--- src/rtl/quad_pkg.sv ---
// Shared types and constants for the quadrature decoder.
//   state_t   : decoder FSM state (start-up settle, then tracking)
//   PH_*      : 2-bit {A,B} phase states in forward Gray order 00 -> 10 -> 11 -> 01
//   DIR_*     : direction encoding shared with the up/down counters (0 = up, 1 = down)
//   gray_next : the phase state that follows a given one in the forward direction
package quad_pkg;

  typedef enum logic {
    StInit,
    StTrack
  } state_t;

  localparam logic [1:0] PH_00 = 2'b00;
  localparam logic [1:0] PH_10 = 2'b10;
  localparam logic [1:0] PH_11 = 2'b11;
  localparam logic [1:0] PH_01 = 2'b01;

  localparam logic DIR_UP = 1'b0;
  localparam logic DIR_DN = 1'b1;

  function automatic logic [1:0] gray_next(input logic [1:0] ph);
    logic [1:0] nxt;
    unique case (ph)
      PH_00:   nxt = PH_10;
      PH_10:   nxt = PH_11;
      PH_11:   nxt = PH_01;
      default: nxt = PH_00;
    endcase
    return nxt;
  endfunction

endpackage

--- src/rtl/quad_filt.sv ---
// One phase of the decoder front end: 2-flop synchronizer followed by a stability
// filter. The filtered value only follows the synchronized input once it has differed
// from it for FILT_LEN consecutive cycles, so shorter pulses are dropped.
//   clk, rst : clock, asynchronous active-high reset
//   load     : force the filtered value to the synchronized input this cycle
//   d_in     : raw asynchronous phase input
//   f_out    : filtered phase; shows the value being loaded while load is high
module quad_filt #(
  parameter int unsigned FILT_LEN = 3
) (
  input  logic clk,
  input  logic rst,
  input  logic load,
  input  logic d_in,
  output logic f_out
);

  localparam logic [3:0] LastCnt = 4'(FILT_LEN - 1);

  logic       s1, s2, f;
  logic [3:0] c;

  always_ff @(posedge clk or posedge rst) begin
    if (rst) begin
      s1 <= 1'b0;
      s2 <= 1'b0;
      f  <= 1'b0;
      c  <= '0;
    end else begin
      s1 <= d_in;
      s2 <= s1;
      if (load) begin
        f <= s2;
        c <= '0;
      end else if (s2 == f) begin
        c <= '0;
      end else if (c == LastCnt) begin
        f <= s2;
        c <= '0;
      end else begin
        c <= c + 4'd1;
      end
    end
  end

  // Bypass on load so the parent can capture the forced value in the same edge.
  assign f_out = load ? s2 : f;

endmodule

--- src/rtl/quad_decoder.sv ---
// Quadrature (A/B) x4 decoder. Filters both phases, waits for them to settle after
// reset, then turns each legal Gray transition into a one-cycle step pulse with a
// direction bit and keeps a wrapping position count. Two-bit jumps set a sticky error.
//   clk, rst   : clock, asynchronous active-high reset
//   en         : decode enable (phases are still tracked while low)
//   clr        : synchronous clear of pos and err
//   a_in, b_in : asynchronous encoder phases
//   pos        : wrapping position count
//   step       : one-cycle pulse per valid transition
//   dir        : direction of the last step (0 = up, 1 = down)
//   err        : sticky illegal-transition flag
module quad_decoder
  import quad_pkg::*;
#(
  parameter int unsigned CNT_W    = 16,
  parameter int unsigned FILT_LEN = 3
) (
  input  logic             clk,
  input  logic             rst,
  input  logic             en,
  input  logic             clr,
  input  logic             a_in,
  input  logic             b_in,
  output logic [CNT_W-1:0] pos,
  output logic             step,
  output logic             dir,
  output logic             err
);

  localparam logic [4:0] InitLast = 5'(FILT_LEN + 1);

  state_t     state;
  logic [4:0] wait_cnt;
  logic [1:0] prev;
  logic [1:0] cur;
  logic       fa, fb;
  logic       load;
  logic       fwd, rev, bad;

  // Last INIT cycle: both filters snap to their synchronized inputs.
  assign load = (state == StInit) && (wait_cnt == InitLast);

  quad_filt #(
    .FILT_LEN(FILT_LEN)
  ) u_filt_a (
    .clk  (clk),
    .rst  (rst),
    .load (load),
    .d_in (a_in),
    .f_out(fa)
  );

  quad_filt #(
    .FILT_LEN(FILT_LEN)
  ) u_filt_b (
    .clk  (clk),
    .rst  (rst),
    .load (load),
    .d_in (b_in),
    .f_out(fb)
  );

  assign cur = {fa, fb};

  always_comb begin
    fwd = (cur == gray_next(prev));
    rev = (prev == gray_next(cur));
    bad = (cur == ~prev);
  end

  always_ff @(posedge clk or posedge rst) begin
    if (rst) begin
      state    <= StInit;
      wait_cnt <= '0;
      prev     <= PH_00;
      pos      <= '0;
      step     <= 1'b0;
      dir      <= DIR_UP;
      err      <= 1'b0;
    end else begin
      step <= 1'b0;
      unique case (state)
        StInit: begin
          if (load) begin
            state    <= StTrack;
            prev     <= cur;
            wait_cnt <= '0;
          end else begin
            wait_cnt <= wait_cnt + 5'd1;
          end
        end
        StTrack: begin
          prev <= cur;
          if (en) begin
            if (fwd) begin
              step <= 1'b1;
              dir  <= DIR_UP;
              pos  <= pos + CNT_W'(1);
            end else if (rev) begin
              step <= 1'b1;
              dir  <= DIR_DN;
              pos  <= pos - CNT_W'(1);
            end else if (bad) begin
              err <= 1'b1;
            end
          end
        end
        default: state <= StInit;
      endcase
      // Clear wins over a same-cycle count or error; step/dir still report the decode.
      if (clr) begin
        pos <= '0;
        err <= 1'b0;
      end
    end
  end

endmodule

--- config.mk ---
export PLATFORM = asap7
export DESIGN_NAME = quad_decoder
export DESIGN_NICKNAME = d
export VERILOG_FILES = /design/src/rtl/quad_pkg.sv /design/src/rtl/quad_filt.sv /design/src/rtl/quad_decoder.sv
export SDC_FILE = /design/constraint.sdc
export NUM_CORES = 1
export LEC_CHECK = 0
export ABC_AREA = 1
export BUFFER_PORTS_ARGS = -buffer_cell BUFx2_ASAP7_75t_R
export CORE_MARGIN = 3
export CORE_UTILIZATION = 45
export CORNER = WC
export DETAILED_ROUTE_END_ITERATION = 6
export SETUP_SLACK_MARGIN = 20.0
export SKIP_CTS_REPAIR_TIMING = 1
export SLEW_MARGIN = 5
export SYNTH_ARGS = -nofsm -noshare
export SYNTH_HDL_FRONTEND = slang
export SYNTH_SLANG_ARGS = --single-unit
export TNS_END_PERCENT = 20
--- constraint.sdc ---
# times in ps, capacitances in fF
create_clock -name clk -period 890 [get_ports clk]
set_input_delay 89 -clock clk [delete_from_list [all_inputs] [get_ports clk]]
set_output_delay 89 -clock clk [all_outputs]
set_load 0.5 [all_outputs]
==> results of run 1 <==
[cell families (layout without fill, tap and decap cells)]
family,Yosys count,after routing,share of synthesized area (%)
other cells,1,41,0.0977
xor+xnor,17,17,6.09
compound gates,92,92,22.7
fa+ha+maj,1,1,0.456
buf+inv,66,95,7.52
flops,41,41,34.7
simple gates,124,124,28.4
[final cells by class]
class                           instances  area [µm²]
Inverter                               59        2.71
Clock buffer                            6       0.569
Sequential cell                        41        15.5
Tie cell                               41        1.79
Clock inverter                          2       0.394
Timing Repair Buffer                   28        2.04
Fill cell                             522        45.6
Tap cell                               72        2.10
Multi-Input combinational cell        234        25.8
[metal layers]
metal / wire [µm] / up-vias / global-route usage [%]
M4: 80 / 17 / 1.77
M7: 0 / - / 0
M6: 0 / 0 / 0
M3: 373 / 127 / 7.08
M1: - / 1189 / -
M2: 384 / 1664 / 10.0
M5: 13 / 0 / 0.716
[worst min-delay path by stage]
| stage | depth (start not counted) | from | to |
|---|---|---|---|
| after floorplan | 1 | u_filt_a.s1$_DFF_PP0_ | u_filt_a.s2$_DFF_PP0_ |
| after global placement | 1 | u_filt_b.s1$_DFF_PP0_ | u_filt_b.s2$_DFF_PP0_ |
| after detailed placement | 1 | u_filt_b.s1$_DFF_PP0_ | u_filt_b.s2$_DFF_PP0_ |
| after CTS | 1 | a_in | u_filt_a.s1$_DFF_PP0_ |
| after global routing | 2 | clr | err$_DFFE_PP0P_ |
| final | 2 | clr | err$_DFFE_PP0P_ |
[state kept, by name, summed over array words and instances, names as in the netlist, 2 cells and up]
name        cells
u_filt_a.c      4
wait_cnt        5
u_filt_b.c      4
pos            16
prev            2
[per-stage QoR]
| step | utilization (%) | worst slack, ps | power, µW | std cells | cell area [µm²] |
|---|---|---|---|---|---|
| 6_report | 52.8 | 164 | 330 | 483 | 51.0 |
| 5_1_grt | 52.8 | 127 | 347 | 483 | 51.0 |
| 4_1_cts | 52.6 | 162 | 333 | 481 | 50.8 |
| 3_5_place_dp | 51.6 | 171 | 307 | 473 | 49.9 |
| 3_3_place_gp | 51.6 | 170 | 306 | 473 | 49.9 |
| 2_1_floorplan | - | 201 | 283 | 382 | 46.5 |
[power by group through the flow]
stage	logic, µW	registers, µW	clock network (µW)
after floorplan	225	58.0	0
after global placement	246	59.6	0
after detailed placement	247	59.8	0
after CTS	248	58.7	26.0
after global routing	260	59.6	27.1
final	246	58.6	25.4
[worst max-delay path, delay by kind of cell (launching register included)]
family,cells,cell delay [ps]
DFF,1,148
AOI/OAI and AO/OA,4,133
and+or+nand+nor,5,236
buffers and inverters,4,118
xor gates and xnor gates,1,52
[cell usage in the layout, fill, tap and decap left out, drive strengths merged, types with 2 or more instances in the layout]
| cell | instances |
|---|---|
| XNOR2 | 3 |
| XOR2 | 14 |
| OR3 | 4 |
| INV | 60 |
| AO21 | 24 |
| AND3 | 11 |
| AO22 | 2 |
| BUF | 34 |
| AND2 | 14 |
| OAI22 | 3 |
| OR4 | 2 |
| NAND3 | 13 |
| NAND2 | 41 |
| AO32 | 2 |
| OAI21 | 43 |
| AND4 | 2 |
| AOI21 | 16 |
| OR2 | 2 |
| NOR2 | 35 |
| DFFASRHQN | 41 |
| TIEHI | 41 |
==> results.md, run 1 <==
* Final Routed Wirelength at 851 µm
* Last element of the critical path: pos[4]$_DFFE_PP0P_
* Largest net degree at the start of global routing at 23
* WP data required at 944 ps
* Diodes inserted at 0
* Hold Fails Final Rpt at 0
* Worst vdd ir at 0.00173 V
* Startpoint of the lowest-slack register-to-register path: state$_DFF_PP0_
* Gate count after technology mapping at 342
* Static Leakage at 0.486 µW
* Vias post-DR at 2997
* Proportion of netlist area held by the largest area contributor at 34.7%
* Number of library cell types mapped by synthesis at 32
* Count of synthesis-stage warnings from yosys at 1
* Number of failing setup endpoints in the final timing report at 0
* CTS tree: done
* Status: finished, final reports clean
* Overall fraction of global-route tracks in use at 4.02%
* Reg2reg setup slack at 164 ps
* Vias in the first global route at 2707
* Growth of design area from synthesis to finish at 13.8%
* Crit path max-delay cell type: DFFASRHQNx1_ASAP7_75t_R
* Routed wire length per instance at 1.76 µm
* Min cycle time layout at 726 ps
* Post-synth top area cell: DFFASRHQNx1_ASAP7_75t_R
* Count of nets after finishing at 417
* Number of top-level pins at 25
* Number of design-rule violations left by the first detailed-router iteration at 57
* Starting density of the core at 46.4%
* Relative slew margins at 34.5%
* Total clock sinks at 41
* Horiz. Die Dim at 16.0 µm
* Seq pwr share at 17.7%
* Largest fanout on the critical path at 15
* Startpoint kind of the worst setup timing path: register
* Internal Dissipation at 151 µW
* Class of the tightest hold or removal check: input port to register
* Worst slack on hold paths at 10.1 ps
* Slowest Stage Delay on Critical Path at 148 ps
* Fraction of final layout cells with drive strength greater than 1 at 22.1%
* Comb pwr share at 74.6%
* Netlist area before placement at 44.8 µm²
* Share of total power consumed by net switching at 54.0%
* Most Frequent Cell on Critical Path: NOR2x2_ASAP7_75t_R
* First-pass GRT wire length at 1380 µm
* RD Place Congestion at 0.552
* Worst-case clock skew at 9.22 ps
* Post-synthesis async set-or-reset flop share at 100%
* Power density relative to cell area at 6480 mW/mm²
* Max-cap violations at 0
* Data arrival, critical path at 780 ps
* Timing-limited maximum frequency at 1380 MHz
* Final total negative setup slack at 0 ps
* Post-synth top flop: DFFASRHQNx1_ASAP7_75t_R
* CORE AREA at 96.6 µm²
* Insertion delay to the later sink of the worst-skew pair at 85 ps
* Seq/Total Area, Yosys at 34.7%
* Clock root cell: BUFx2_ASAP7_75t_R
* Most frequent cell after synthesis: INVx1_ASAP7_75t_R
* H-tree depth at 2
* Cell types with the largest area share after synthesis: DFFASRHQNx1_ASAP7_75t_R, OAI21x1_ASAP7_75t_R, NAND2x1_ASAP7_75t_R
* Estimated wirelength of the detail-placed design at 681 µm
* Yosys reg bits at 41
* Global route overflow at 0
* Number of rows in the core area at 36
* Count of nets left with antenna violations after detail routing at 0
* CTS Buffer Depth at 2
* Ranking of synthesized cells by instance count: INVx1_ASAP7_75t_R, OAI21x1_ASAP7_75t_R, DFFASRHQNx1_ASAP7_75t_R
* Clock transition time at the flip-flop clock pins of the worst setup and hold paths at 68 ps
* Die Span Y at 16.0 µm
* Worst-Margin Slew at 209 ps
* Area enclosed by the die boundary at 255 µm²
* DRC violation count after routing at 0
* Crit share post-route at 81.6%
* Port Buffer Count at 24
* Crit Reg-Reg Endpoint: pos[4]$_DFFE_PP0P_
* Fraction of power consumed by the clock network at 7.7%
* Cts bufs inserted at 5
* Crit. End Element: register
* Cells on worst reg2reg path at 14
* Critical path origin: state$_DFF_PP0_
* Post-synthesis average cell area at 0.131 µm²
* RSZ-0062 raised after global routing: no
* Category of the critical setup timing path: register to register
* Drt pass-1 iters at 4
* Pins over their slew limit at 0
* Chain of cells forming the critical path: INVx4 -> NOR2x2 -> NAND2x2 -> OAI21x1 -> AOI21x1 -> NOR2x2 -> XOR2x2 -> INVx1 -> AND3x1 -> INVx2 -> NOR2x2 -> INVx1 -> AO21x1 -> OAI22x1
* P_sw at 178 µW
* Vias per inst at 6.20
(Power assumes the default switching activity.)
==> run 2, diff against run 1 <==
Settings changed: PLACE_DENSITY set to 0.67.
Clock period 890 ps to 590 ps, I/O delays scaled along.
==> run 2 against run 1 <==
The run now ends with negative setup slack unresolved. Register-to-register slack worse by 190 ps. Via count up 8.5%. Clock power up 38%. Sequential share of layout area down 2.6 points. Maximum frequency up 18%. Non-clock buffer count up 53. Worst hold slack worse by 1.9 ps. Power up 73%. Clock skew down 0.15 ps. Final area up 9.2%. Highest routed layer unchanged.
==> results.md, run 2 (synthesized netlist as in run 1, its figures left out) <==
* Worst-Margin Slew at 182 ps (-27.4 ps)
* Post-layout total power at 570 µW (+73%)
* Critical path origin: state$_DFF_PP0_
* Worst vdd ir at 0.00355 V (+100%)
* Cts bufs inserted at 5 (unchanged)
* Vias per inst at 6.07 (-2.2%)
* Insertion delay to the later sink of the worst-skew pair at 84 ps (about the same)
* Estimated wirelength of the detail-placed design at 733 µm (+7.7%)
* M2 routed wirelength after detailed routing at 362 µm (-5.7%)
* Vias in the first global route at 3111 (+15%)
* Largest fanout on the critical path at 5 (-10)
* Min cycle time layout at 615 ps (-111 ps)
* Startpoint kind of the worst setup timing path: register
* Violations in the final reports: negative setup slack
* Area enclosed by the die boundary at 255 µm² (unchanged)
* Timing-limited maximum frequency at 1630 MHz (+18%)
* Number of rows in the core area at 36 (unchanged)
* Clock root cell: BUFx2_ASAP7_75t_R
* Pins over their slew limit at 0 (unchanged)
* Routed wire length per instance at 1.71 µm (-3.1%)
* CTS tree: done
* Startpoint of the lowest-slack register-to-register path: state$_DFF_PP0_
* Final Routed Wirelength at 915 µm (+7.5%)
* Fraction of final layout cells with drive strength greater than 1 at 32.5% (+10 points)
* Total clock sinks at 41 (unchanged)
* Worst-case clock skew at 9.07 ps (-0.150 ps)
* H-tree depth at 2 (unchanged)
* Crit Reg-Reg Endpoint: pos[8]$_DFFE_PP0P_
* Global route overflow at 0 (unchanged)
* RSZ-0062 raised after global routing: yes
* CTS Buffer Depth at 2 (unchanged)
* RD Place Congestion at 0.551 (about the same)
* Die Span Y at 16.0 µm (unchanged)
* Horiz. Die Dim at 16.0 µm (unchanged)
* Relative slew margins at 43.1% (+8.6 points)
* First-pass GRT wire length at 1520 µm (+10%)
* Cells on worst reg2reg path at 13 (-1)
* Register name with the most flops: pos
* Number of failing setup endpoints in the final timing report at 11 (+11)
* Registers with the most flip-flops: pos x16, wait_cnt x5
* Largest net degree at the start of global routing at 27 (+17%)
* Number of design-rule violations left by the first detailed-router iteration at 74 (+30%)
* Setup slack after layout at -24.7 ps (-189 ps)
* Drt pass-1 iters at 3 (-1)
* WP data required at 645 ps (-299 ps)
* Count of nets left with antenna violations after detail routing at 0 (unchanged)
* Status: complete, but fails checks
* Static Leakage at 0.576 µW (+18%)
* Category of the critical setup timing path: register to register
* CORE AREA at 96.6 µm² (unchanged)
* Class of the tightest hold or removal check: input port to asynchronous set/reset pin
* Starting density of the core at 46.4% (unchanged)
* Crit. End Element: register
* Hold Fails Final Rpt at 0 (unchanged)
* Power density relative to cell area at 10200 mW/mm² (+58%)
* Number of top-level pins at 25 (unchanged)
* Diodes inserted at 0 (unchanged)
* Most common cell after layout, fill and taps aside: BUFx2_ASAP7_75t_R
* M3 WL at 453 µm (+21%)
* Most frequent cells in the layout: BUFx2_ASAP7_75t_R, INVx1_ASAP7_75t_R, OAI21x1_ASAP7_75t_R, DFFASRHQNx1_ASAP7_75t_R, TIEHIx1_ASAP7_75t_R
* Crit share post-route at 104% (+23 points)
* Data arrival, critical path at 670 ps (-110 ps)
* Max-cap violations at 0 (unchanged)
* M4 routed WL at 87 µm (+8.8%)
* Number of flip-flops in the largest register at 16 (unchanged)
* Reg2reg setup slack at -25 ps (-189 ps)
* Growth of design area from synthesis to finish at 24.3%
* Clock transition time at the flip-flop clock pins of the worst setup and hold paths at 65 ps (-2 ps)
* Overall fraction of global-route tracks in use at 4.39% (+0.36 points)
* Port Buffer Count at 24 (unchanged)
* Count of nets after finishing at 470 (+13%)
* Count of filler cells inserted in the layout at 549 (+5.2%)
* Vias post-DR at 3253 (+8.5%)
* DRC violation count after routing at 0 (unchanged)
* Core occupancy in the finished layout at 57.6% (+4.8 points)
## run 2: cell count changes in the layout (fill, tap and decap cells not counted), sizes merged
cell,previous run,this run
BUF,34,87
CKINVDC,1,0
INV,60,61
## run 2: power breakdown
| part | internal (µW) | total (µW) | leakage [µW] | switching [µW] |
|---|---|---|---|---|
| clock | 12.6 | 35.1 | 0.0105 | 22.5 |
| combinational | 196 | 447 | 0.479 | 250 |
| sequential | 72.0 | 88.3 | 0.0860 | 16.2 |
| total | 281 | 570 | 0.576 | 289 |
## run 2: worst max path at each step
stage,endpoint,slack [ps]
after floorplan,pos[10]$_DFFE_PP0P_,-76
after detailed placement,pos[12]$_DFFE_PP0P_,-33
after global placement,pos[12]$_DFFE_PP0P_,-26
final,pos[8]$_DFFE_PP0P_,-25
after CTS,pos[12]$_DFFE_PP0P_,-41
after global routing,pos[12]$_DFFE_PP0P_,-58
## run 2: metrics by stage
stage,area [µm²],setup TNS [ps],std cells,setup slack (ps),hold slack [ps]
2_1_floorplan,46.6,-607,382,-76.2,40.1
3_3_place_gp,53.8,-93.4,518,-25.5,66.1
3_5_place_dp,53.8,-166,518,-32.6,66.0
4_1_cts,54.5,-285,526,-40.7,-38.0
5_1_grt,55.7,-605,536,-58.1,2.04
6_report,55.7,-173,536,-24.7,8.15
## run 2: per-layer routing
layer	up-vias	part of all wire, %	global-route usage (%)
M1	1294	-	-
M2	1827	40	10.2
M3	120	50	8.45
M4	12	9.5	1.65
M5	0	1.3	0.914
M6	0	0	0
M7	-	0	0
## run 2: worst max-delay path, cell delays in order, from the launching register on
cell,delay [ps]
DFFASRHQNx1_ASAP7_75t_R,129
NAND2x1_ASAP7_75t_R,42
NOR2x2_ASAP7_75t_R,35
NAND3x1_ASAP7_75t_R,40
AOI21x1_ASAP7_75t_R,29
NOR2x2_ASAP7_75t_R,35
NOR2x2_ASAP7_75t_R,34
FAx1_ASAP7_75t_R,44
BUFx2_ASAP7_75t_R,47
OAI21x1_ASAP7_75t_R,21
OAI21x1_ASAP7_75t_R,37
AOI21x1_ASAP7_75t_R,32
AND2x2_ASAP7_75t_R,38
OAI22x1_ASAP7_75t_R,20
## run 2: cell type report
cell class | count | area (µm²) | share of cell area, %
tie cells | 41 | 1.79 | 3.22
inverters | 59 | 2.71 | 4.87
flip-flops and latches | 41 | 15.5 | 27.9
multi-input cells | 234 | 26.3 | 47.2
clock buffers | 6 | 0.539 | 0.969
clock inverters | 2 | 0.160 | 0.288
repair buffers | 81 | 6.55 | 11.8
well taps | 72 | 2.10 | 3.77
==> run 3, diff against run 2 <==
Settings changed: SKIP_CTS_REPAIR_TIMING 1 to not set.
==> run 3 against run 2 <==
The run still ends with negative setup slack unresolved. Global-route usage about the same. Clock power is essentially flat. Maximum frequency rose by 0.10%. Critical path depth is the same. Worst hold slack got worse by 1.8 ps. Utilization hardly changed. Non-clock buffer count did not move. Sequential power hardly changed. Critical path type unchanged. Power about the same. Clock skew up 0.84 ps.
==> results.md, run 3 (synthesized netlist as in run 1, its figures left out) <==
* Final total negative setup slack at -153 ps (+20.8 ps)
* Hold Fails Final Rpt at 0 (unchanged)
* CTS Buffer Depth at 2 (unchanged)
* CTS tree: done
* Largest net degree at the start of global routing at 27 (unchanged)
* Vias in the first global route at 3154 (+1.4%)
* CORE AREA at 96.6 µm² (unchanged)
* Count of nets left with antenna violations after detail routing at 0 (unchanged)
* Number of design-rule violations left by the first detailed-router iteration at 72 (-2.7%)
* RSZ-0062 raised after global routing: yes
* Core occupancy in the finished layout at 57.6% (about the same)
* Chain of cells forming the critical path: NAND2x1 -> NOR2x2 -> NAND3x1 -> AOI21x1 -> NOR2x2 -> NOR2x2 -> FAx1 -> BUFx2 -> OAI21x1 -> OAI21x1 -> AOI21x1 -> AND2x2 -> OAI22x1
* WP data required at 647 ps (+2 ps)
* Post-layout total power at 570 µW (about the same)
* Registers with the most flip-flops: pos x16, wait_cnt x5
* RD Place Congestion at 0.551 (unchanged)
* Clock transition time at the flip-flop clock pins of the worst setup and hold paths at 67 ps (+2 ps)
* M2 routed wirelength after detailed routing at 366 µm (+1.1%)
* Pins over their slew limit at 0 (unchanged)
* Fraction of final layout cells with drive strength greater than 1 at 32.8% (+0.22 points)
* Insertion delay to the later sink of the worst-skew pair at 85 ps (about the same)
* Cells on worst reg2reg path at 13 (unchanged)
* Crit. End Element: register
* Clock root cell: BUFx2_ASAP7_75t_R
* Vias per inst at 6.08 (+0.22%)
* Register name with the most flops: pos
* Power density relative to cell area at 10300 mW/mm² (about the same)
* M3 WL at 453 µm (unchanged)
* Overall fraction of global-route tracks in use at 4.43% (+0.044 points)
* Most common cell after layout, fill and taps aside: BUFx2_ASAP7_75t_R
* Relative slew margins at 43.3% (+0.24 points)
* Global route overflow at 0 (unchanged)
* Number of non-filler instances in the completed layout at 536 (unchanged)
* Category of the critical setup timing path: register to register
* Port Buffer Count at 24 (unchanged)
* Max-cap violations at 0 (unchanged)
* Most Frequent Cell on Critical Path: NOR2x2_ASAP7_75t_R
* Buffers plus inverters on the worst setup path at 1 (unchanged)
* Startpoint of the lowest-slack register-to-register path: state$_DFF_PP0_
* Number of flip-flops in the largest register at 16 (unchanged)
* Crit path max-delay cell type: DFFASRHQNx1_ASAP7_75t_R
* Largest fanout on the critical path at 5 (unchanged)
* Worst-case clock skew at 9.91 ps (+0.837 ps)
* Crit share post-route at 104% (-0.11 points)
* M4 routed WL at 87 µm (unchanged)
* Worst slack on hold paths at 6.37 ps (-1.78 ps)
* Estimated wirelength of the detail-placed design at 733 µm (unchanged)
* Slowest Stage Delay on Critical Path at 129 ps (about the same)
* Final Routed Wirelength at 920 µm (+0.55%)
* Cts bufs inserted at 5 (unchanged)
* Placed Instances at 518 (unchanged)
* Starting density of the core at 46.4% (unchanged)
* Setup slack after layout at -24.0 ps (+0.642 ps)
* Static Leakage at 0.577 µW (+0.15%)
* Diodes inserted at 0 (unchanged)
* Growth of design area from synthesis to finish at 24.2% (about the same)
* Number of failing setup endpoints in the final timing report at 11 (unchanged)
* Area enclosed by the die boundary at 255 µm² (unchanged)
* DRC violation count after routing at 0 (unchanged)
* Horiz. Die Dim at 16.0 µm (unchanged)
* Status: complete, but fails checks
* Most frequent cells in the layout: BUFx2_ASAP7_75t_R, INVx1_ASAP7_75t_R, OAI21x1_ASAP7_75t_R, DFFASRHQNx1_ASAP7_75t_R, TIEHIx1_ASAP7_75t_R
* Class of the tightest hold or removal check: input port to asynchronous set/reset pin
* Total clock sinks at 41 (unchanged)
* Drt pass-1 iters at 2 (-1)
* Violations in the final reports: negative setup slack
* Die Span Y at 16.0 µm (unchanged)
* Timing-limited maximum frequency at 1630 MHz (+0.10%)
* Number of rows in the core area at 36 (unchanged)
* Routed wire length per instance at 1.72 µm (+0.55%)
* H-tree depth at 2 (unchanged)
* Data arrival, critical path at 671 ps (about the same)
* Crit Reg-Reg Endpoint: pos[8]$_DFFE_PP0P_
* Reg2reg setup slack at -24 ps (about the same)
* Number of top-level pins at 25 (unchanged)
* Worst vdd ir at 0.00351 V (-1.3%)
* Cell family with most CP delay: simple AND/OR/NAND/NOR gates
* Min cycle time layout at 614 ps (-0.642 ps)
* First-pass GRT wire length at 1540 µm (+0.99%)
* Count of nets after finishing at 470 (unchanged)
* Worst-Margin Slew at 181 ps (-0.769 ps)
* Startpoint kind of the worst setup timing path: register
* Vias post-DR at 3260 (+0.22%)
==> run 3: changes by cell type in the layout (fill, tap and decap cells not counted) <==
cell,change
NAND3x1_ASAP7_75t_R,+1
NAND3x2_ASAP7_75t_R,-1
BUFx2_ASAP7_75t_R,+1
NOR2x2_ASAP7_75t_R,+1
NAND2x2_ASAP7_75t_R,+1
NOR2x1_ASAP7_75t_R,-1
NAND2x1_ASAP7_75t_R,-1
BUFx3_ASAP7_75t_R,-1
==> run 3: cell type report <==
| class | instances | area, µm² |
|---|---|---|
| fill | 549 | 41.0 |
| multi-input combinational | 234 | 26.2 |
| sequential | 41 | 15.5 |
| timing repair buffer | 81 | 6.53 |
| inverter | 59 | 2.71 |
| tap | 72 | 2.10 |
| tie | 41 | 1.79 |
| clock buffer | 6 | 0.539 |
| clock inverter | 2 | 0.160 |
==> run 3: where the power goes <==
| part | switching, µW | total [µW] | internal [µW] |
|---|---|---|---|
| Combinational | 251 | 447 | 195 |
| Clock | 22.8 | 35.4 | 12.7 |
| Sequential | 16.1 | 88.3 | 72.0 |
==> run 3: worst max path at each step <==
| stage | startpoint | end | slack (ps) | cells after the start |
|---|---|---|---|---|
| 3_5_place_dp | wait_cnt[0]$_DFFE_PP0N_ | pos[12]$_DFFE_PP0P_ | -33 | 15 |
| 2_1_floorplan | state$_DFF_PP0_ | pos[10]$_DFFE_PP0P_ | -76 | 16 |
| 3_3_place_gp | wait_cnt[0]$_DFFE_PP0N_ | pos[12]$_DFFE_PP0P_ | -26 | 15 |
| 6_report | state$_DFF_PP0_ | pos[8]$_DFFE_PP0P_ | -24 | 13 |
| 5_1_grt | state$_DFF_PP0_ | pos[12]$_DFFE_PP0P_ | -57 | 14 |
| 4_1_cts | state$_DFF_PP0_ | pos[8]$_DFFE_PP0P_ | -23 | 13 |
==> run 3: repair_timing <==
action / 4_1_cts / 5_1_grt
hold buffers: 6 / 0
setup endpoints to repair: 16 / 16
resized for setup: 8 / 0
hold endpoints to repair: 4 / 0
pin swaps: 10 / 4
setup buffers: 2 / 2
==> run 3: through the flow <==
stage | setup WS, ps | instance area, µm²
3_3_place_gp | -25.5 | 53.8
3_5_place_dp | -32.6 | 53.8
4_1_cts | -22.8 | 55.5
6_report | -24.0 | 55.6
5_1_grt | -56.9 | 55.6
2_1_floorplan | -76.2 | 46.6
==> run 3: layer usage <==
| layer | vias up | GRT usage, % | share of wire (%) |
|---|---|---|---|
| M2 | 1833 | 10.2 | 40 |
| M6 | 0 | 0 | 0 |
| M5 | 0 | 0.914 | 1.3 |
| M3 | 121 | 8.67 | 49 |
| M4 | 11 | 1.64 | 9.5 |
| M1 | 1295 | - | - |
| M7 | - | 0 | 0 |
